File: src/rtl/riscv_pkg.sv
// Core-wide constants shared by the RISC-V datapath blocks.
package riscv_pkg;

    localparam int          XLEN             = 32;
    localparam logic [31:0] RESET_VECTOR     = 32'h0000_0000;
    localparam int          INSTR_ALIGN_BITS = 2;

endpackage : riscv_pkg

File: src/rtl/registro_pc.sv
// Program-counter register: loads the next PC when enabled, resets
// asynchronously to the boot vector, and flags misaligned PC values.
module registro_pc
    import riscv_pkg::*;
#(
    parameter int               WIDTH       = XLEN,
    parameter logic [WIDTH-1:0] RESET_VALUE = WIDTH'(RESET_VECTOR),
    parameter int               ALIGN_BITS  = INSTR_ALIGN_BITS
) (
    input  logic             clk,
    input  logic             rst_n,
    input  logic [WIDTH-1:0] entrada,
    input  logic             en,
    output logic [WIDTH-1:0] salida,
    output logic             misaligned
);

    logic [WIDTH-1:0] pc_r;

    // PC flop bank: reset to boot vector, load on en, hold on stall.
    always_ff @(posedge clk or negedge rst_n) begin
        if (!rst_n) begin
            pc_r <= RESET_VALUE;
        end else if (en) begin
            pc_r <= entrada;
        end else begin
            pc_r <= pc_r;
        end
    end

    assign salida = pc_r;

    // Status only; a misaligned PC is still stored verbatim.
    assign misaligned = |pc_r[ALIGN_BITS-1:0];

endmodule : registro_pc

File: config.mk
export PLATFORM = ihp-sg13g2
export DESIGN_NAME = registro_pc
export DESIGN_NICKNAME = d
export VERILOG_FILES = /design/src/rtl/riscv_pkg.sv /design/src/rtl/registro_pc.sv
export SDC_FILE = /design/constraint.sdc
export NUM_CORES = 1
export LEC_CHECK = 0
export BUFFER_PORTS_ARGS = -buffer_cell sg13g2_buf_1
export CAP_MARGIN = 30
export CORE_ASPECT_RATIO = 1.25
export CORE_MARGIN = 18
export CORE_UTILIZATION = 25
export CTS_CLUSTER_SIZE = 6
export DETAILED_ROUTE_END_ITERATION = 10
export PLACE_DENSITY = 0.49
export REMOVE_ABC_BUFFERS = 1
export SYNTH_ARGS = -nofsm -noshare
export SYNTH_HDL_FRONTEND = slang
export SYNTH_SLANG_ARGS = --single-unit
File: constraint.sdc
create_clock -name clk -period 0.95 [get_ports clk]
set_input_delay 0.095 -clock clk [delete_from_list [all_inputs] [get_ports clk]]
set_output_delay 0.095 -clock clk [all_outputs]
set_load 0.05 [all_outputs]
==> parameters.txt, run 1 <==
Parameter                              Value

Synthesis
  Cell type with the highest aggregate area in the netlist ... sg13g2_dfrbpq_1
  Combinational family with the most area after synthesis ... multiplexers
  Fraction of synthesized area in multiplexers ... 24.9%
  Simple-gate share of the synthesized area ... 0.387%
  Combined area of all synthesized cells ... 2340 um^2
  Complex-gate fraction of the synthesized area ... 0%
  YS warnings ... 1
  Synth top area cells ... sg13g2_dfrbpq_1, sg13g2_mux2_1, sg13g2_buf_16
  Count of cell types in the netlist ... 5
  Part of the Yosys area used for sequential elements ... 66.9%
  Top-area cell type share of the netlist area ... 66.9%
  Fraction of synthesized cell area in xor and xnor cells ... 0%
  Avg Synthesized Cell Area ... 33.9 um^2
  Post-synthesis sequential element count ... 32
  Synth Instances ... 69

Floorplan
  Die outline area ... 17,700 um^2
  Die Y-Extent ... 144 um
  Effective utilization at floorplan ... 25.8%
  Top Ports ... 68
  Chip Width ... 123 um
  Count of inserted tapcells ... 0
  Row count ... 28
  Std-Cell Core Area ... 9090 um^2

Placed design
  HPWL reported at the end of detailed placement ... 4.04 mm
  Routability congestion estimate ... 0.558
  Placement-stage worst setup slack ... 0.170 ns
  Count of input and output buffers ... 67
  Post-place instance area ... 2780 um^2

Worst setup path
  Required time at the endpoint of the critical path ... 0.85 ns
  Crit Reg-Reg Startpoint ... salida[29]
  Path depth of the worst reg2reg path ... 1
  Critical setup path kind ... register to output pin
  Peak fanout along the critical path ... 3
  Data arrival time at the worst-slack endpoint ... 0.71 ns
  Startpoint type of the worst setup path ... register
  Endpoint of the worst-slack reg-to-reg timing path ... salida[29]
  Flop-to-flop setup slack ... 0.52 ns
  Endpoint kind of the worst setup timing path ... output pin

Finish
  Post-layout instance area ... 2910 um^2
  Synth-to-Final Area Change ... 24.1%
  Final antenna diode count ... 0
  Fraction of final layout cells sized beyond drive strength 1 ... 11.9%
  Share of the core filled with cells ... 32.0%
  Number of nets at the end of the flow ... 188
  Max FFs per register ... 32

GRT
  Number of global-route vias before repair ... 955
  Global-route total usage across every layer ... 4.00%
  Leftover overflow at the end of global routing ... 0
  Number of antenna violations at the first check in global routing ... 0
  Global-route Metal2 utilization ... 11.3%
  Metal3 track demand over resource in global routing ... 5.46%
  Pin count of the biggest net entering global routing ... 9
  Global Route Metal4 Usage ... 0%
  Wire length of the first global-routing pass ... 7.19 mm
  Most crowded layer after global routing ... Metal2

Detailed routing
  Drt first-iter violations ... 17
  Metal2 Routed Length ... 2.89 mm
  DRC Markers ... 0
  Avg WL per Cell ... 31.5 um
  Final routed wirelength across all metal layers ... 4.76 mm
  Detailed-routed wire length on Metal4 ... 4 um
  Via count ... 798
  Number of optimization iterations in the first detailed-route pass ... 2
  Via-to-Cell Ratio ... 5.28
  DR WL Metal3 ... 1.87 mm
  ANT nets after route ... 0

Power and ir drop
  Switching share of power ... 21.3%
  Leakage power figure ... 402 nW
  Switching pwr ... 0.000663 W
  Combinational cell fraction of total power ... 15.8%
  Internal portion of total power ... 0.00244 W
  Part of the power in registers ... 63.7%
  Share of total power in the clock network ... 20.6%
  Largest vdd supply drop ... 13.7 mV
  Power per cell area ... 1070 nW/um^2

STA
  Setup violators final ... 0
  Final hold violation count ... 0
  Setup repair after global routing missed its margin ... no
  Tightest Pin Transition ... 0.245 ns
  Fin Clk Skew ... 0 ns
  Worst hold slack across all endpoints ... 0.0597 ns
  Total count of max-transition violations in the final report ... 0
  Headroom to the max-slew limit ... 90.2%
  Final critical-path setup slack ... 0.145 ns
  Final period utilization ... 84.7%
  Shortest clock period the worst path allows after layout ... 0.805 ns
  Max Clock Freq ... 1240 MHz
  Number of max-fanout violations in the final report ... 0
  Setup tns final ... 0 ns

Hold path
  Endpoint of the worst hold path ... salida[25]
  Kind of path behind the tightest hold check ... input port to register
  Startpoint of the lowest-slack hold path ... entrada[25]
  Number of cells traversed by the worst hold path ... 2

Clock network
  CTS tree ... built
  Setup bufs post-CTS ... 0
  Clock latency on the worst-skew pair ... 0.22 ns
  Hold Buf Count CTS ... 0
  Root Buffer ... sg13g2_buf_4
  Number of gates given a new drive strength after cts ... 0
  Clock sink count ... 32
  Clock-pin slew on the worst setup and hold paths ... 0.04 ns
  CTS Buffer Depth ... 2
  Clock buffers created by TritonCTS ... 9
  Number of H-tree branching levels ... 3

Run
  Max-capacitance violation count ... 0

Run status
  Result of the run ... completed
## Yosys cell counts
cell             count
sg13g2_buf_16        4
sg13g2_dfrbpq_1     32
sg13g2_mux2_1       30
sg13g2_mux2_2        2
sg13g2_or2_1         1
## through the flow
stage / total power, W / cells
after floorplan: 0.00231 / 65
after global placement: 0.00249 / 142
after detailed placement: 0.00249 / 142
after CTS: 0.00315 / 151
after global routing: 0.00324 / 151
final: 0.00311 / 151
## power by group through the flow
stage | logic [W] | registers (W) | clock network [W]
3_5_place_dp | 0.000497 | 0.00200 | 0
5_1_grt | 0.000520 | 0.00199 | 0.000728
6_report | 0.000490 | 0.00198 | 0.000639
4_1_cts | 0.000498 | 0.00198 | 0.000668
3_3_place_gp | 0.000493 | 0.00199 | 0
2_1_floorplan | 0.0000974 | 0.00221 | 0
## routing by layer
layer,share of wire (%),vias up
Metal5,0,-
Metal4,0.084,0
Metal3,39,4
Metal2,61,359
Metal1,-,435
## layout make-up
type | count | area (um^2)
repair buffers | 77 | 615
clock buffers | 9 | 131
flip-flops and latches | 32 | 1570
fillers | 597 | 6190
multi-input cells | 33 | 593
## placed cells by master, fill, tap and decap left out
cell type | netlist | final
sg13g2_buf_4 | 0 | 9
sg13g2_buf_1 | 0 | 70
sg13g2_buf_2 | 0 | 4
sg13g2_mux2_1 | 30 | 30
sg13g2_mux2_2 | 2 | 2
sg13g2_buf_8 | 0 | 3
sg13g2_or2_1 | 1 | 1
sg13g2_dfrbpq_1 | 32 | 32
## logic make-up after synthesis
kind of cell	Yosys count
multiplexers	32
flip-flops	32
buffers and inverters	4
AND/OR/NAND/NOR	1
## how the worst max path moves through the flow
stage | start | to | slack (ns) | cells past startpoint
finish | salida[0] | misaligned | 0.15 | 2
global route | salida[0] | misaligned | 0.07 | 2
CTS | salida[0] | misaligned | 0.13 | 2
detailed placement | en | salida[29] | 0.17 | 4
global placement | en | salida[29] | 0.19 | 4
floorplan | salida[0] | misaligned | 0.28 | 1
## worst max-delay path: stages (launching register included)
cell and delay (ns):
sg13g2_dfrbpq_1 0.20, sg13g2_or2_1 0.08, sg13g2_buf_1 0.21
Power figures use the tool's default switching activity.
==> inputs of run 2 (changes only) <==
clock period = 0.81 ns   (was 0.95 ns; I/O delays follow)
==> parameters.txt, run 2 (synthesis gave the netlist of run 1 again) <==
Parameter                              Value

Detailed routing
  DRC Markers ... 0 (unchanged)
  Drt first-iter violations ... 34 (+17)
  Metal2 Routed Length ... 2.87 mm (-0.73%)
  Top routing layer used ... Metal4
  Avg WL per Cell ... 31.1 um (-1.4%)
  ANT nets after route ... 0 (unchanged)
  Detailed-routed wire length on Metal4 ... 46 um (+1100%)
  Number of optimization iterations in the first detailed-route pass ... 4 (+2)
  DR WL Metal3 ... 1.81 mm (-3.1%)
  Via-to-Cell Ratio ... 5.24 (-0.78%)
  Final routed wirelength across all metal layers ... 4.73 mm (-0.76%)
  Via count ... 797 (-0.13%)

Clock network
  Clock latency on the worst-skew pair ... 0.21 ns (about the same)
  Clock-pin slew on the worst setup and hold paths ... 0.04 ns (about the same)
  CTS Buffer Depth ... 2 (unchanged)
  Root Buffer ... sg13g2_buf_4
  Clock sink count ... 32 (unchanged)
  Clock buffers created by TritonCTS ... 9 (unchanged)
  Setup bufs post-CTS ... 0 (unchanged)
  CTS tree ... built
  Number of H-tree branching levels ... 3 (unchanged)

Finish
  Post-layout instance area ... 2920 um^2 (+0.62%)
  Fraction of final layout cells sized beyond drive strength 1 ... 11.8% (-0.078 points)
  Synth-to-Final Area Change ... 24.9%
  Post-layout instance count excluding filler cells ... 152 (+0.66%)
  Commonest cells after routing, fill and taps aside ... sg13g2_buf_1, sg13g2_dfrbpq_1, sg13g2_mux2_1
  Leading cell type in the layout, fill and taps excluded ... sg13g2_buf_1
  Max FFs per register ... 32 (unchanged)
  Final antenna diode count ... 0 (unchanged)
  Number of nets at the end of the flow ... 189 (+0.53%)
  Share of the core filled with cells ... 32.2% (+0.20 points)

Floorplan
  Count of inserted tapcells ... 0 (unchanged)
  Chip Width ... 123 um (unchanged)
  Effective utilization at floorplan ... 25.8% (unchanged)
  Die outline area ... 17,700 um^2 (unchanged)
  Row count ... 28 (unchanged)
  Die Y-Extent ... 144 um (unchanged)
  Top Ports ... 68 (unchanged)
  Std-Cell Core Area ... 9090 um^2 (unchanged)

STA
  Fin Clk Skew ... 0 ns (unchanged)
  Setup violators final ... 0 (unchanged)
  Setup tns final ... 0 ns (unchanged)
  Final period utilization ... 90.1%
  Shortest clock period the worst path allows after layout ... 0.730 ns
  Setup repair after global routing missed its margin ... no
  Tightest Pin Transition ... 0.250 ns (+0.00484 ns)
  Headroom to the max-slew limit ... 90.0% (-0.19 points)
  Max Clock Freq ... 1370 MHz
  Worst hold slack across all endpoints ... 0.0469 ns (-0.0128 ns)
  Number of max-fanout violations in the final report ... 0 (unchanged)
  Total count of max-transition violations in the final report ... 0 (unchanged)
  Final hold violation count ... 0 (unchanged)

Placed design
  Routability congestion estimate ... 0.556 (-0.45%)
  HPWL reported at the end of detailed placement ... 4.05 mm (+0.40%)
  Placed instance count ... 143 (+0.70%)
  Count of input and output buffers ... 67 (unchanged)
  Post-place instance area ... 2790 um^2 (+0.59%)

Worst setup path
  Peak fanout along the critical path ... 3 (unchanged)
  Critical setup path kind ... register to output pin
  Required time at the endpoint of the critical path ... 0.73 ns (-0.12 ns)
  CP Cell Sequence ... or2_1 > buf_2
  Largest stage delay, worst path ... 0.19 ns (-0.02 ns)
  Startpoint type of the worst setup path ... register
  Endpoint kind of the worst setup timing path ... output pin
  CP max stage cell ... sg13g2_dfrbpq_1
  Data arrival time at the worst-slack endpoint ... 0.65 ns (-0.06 ns)

GRT
  Number of global-route vias before repair ... 944 (-1.2%)
  Leftover overflow at the end of global routing ... 0 (unchanged)
  Wire length of the first global-routing pass ... 7.20 mm (+0.11%)
  Global-route total usage across every layer ... 4.02% (+0.023 points)
  Number of antenna violations at the first check in global routing ... 0 (unchanged)
  Pin count of the biggest net entering global routing ... 9 (unchanged)

Power and ir drop
  Power per cell area ... 1240 nW/um^2 (+16%)
  Largest vdd supply drop ... 6.05 mV (-56%)
  Leakage power figure ... 400 nW (-0.29%)

Run status
  Result of the run ... completed

Run
  Max-capacitance violation count ... 0 (unchanged)

Hold path
  Kind of path behind the tightest hold check ... input port to register
[run 2: cell types whose count changed in the layout (fill, tap and decap cells not counted), sizes merged]
cell and delta:
buf +1
[run 2: layout make-up]
class / count / area, um^2
clock buffers: 9 / 131
fillers: 598 / 6170
multi-input cells: 33 / 593
flip-flops and latches: 32 / 1570
repair buffers: 78 / 633
[run 2: what timing repair did]
item / CTS / global route
hold buffers: 0 / 0
gates resized for setup: 0 / 1
endpoints found under the setup margin: 0 / 1
[run 2: path summary, 6_finish.rpt]
path / from / end / slack (ns) / cells past startpoint
max: salida[0] / misaligned / 0.08 / 2
min: entrada[5] / salida[5] / 0.05 / 2
max reg2reg: salida[29] / salida[29] / 0.38 / 1
min reg2reg: salida[27] / salida[27] / 0.32 / 1
max in group asynchronous: rst_n / salida[0] / 0.45 / 2
min in group asynchronous: rst_n / salida[2] / 0.17 / 2
[run 2: critical path, delay by kind of cell, from the launching register on]
family	cells	cell delay (ns)
flip-flops	1	0.19
buffers and inverters	1	0.14
AND/OR/NAND/NOR	1	0.11
[run 2: metrics by stage]
step           total power, W  worst slack (ns)
6_report              0.00364            0.0798
3_5_place_dp          0.00293             0.103
2_1_floorplan         0.00271             0.156
3_3_place_gp          0.00292             0.128
5_1_grt               0.00379            0.0197
4_1_cts               0.00368            0.0111
[run 2: routing by layer]
metal	up-vias	global-route usage, %
Metal1	438	-
Metal5	-	0
Metal3	4	5.26
Metal4	0	0
Metal2	355	11.7
[run 2: report_power, final]
part           switching, W  total [W]  internal (W)
registers         0.0000472    0.00232       0.00227
clock network      0.000337   0.000742      0.000405
logic              0.000385   0.000578      0.000193
total              0.000769    0.00364       0.00287
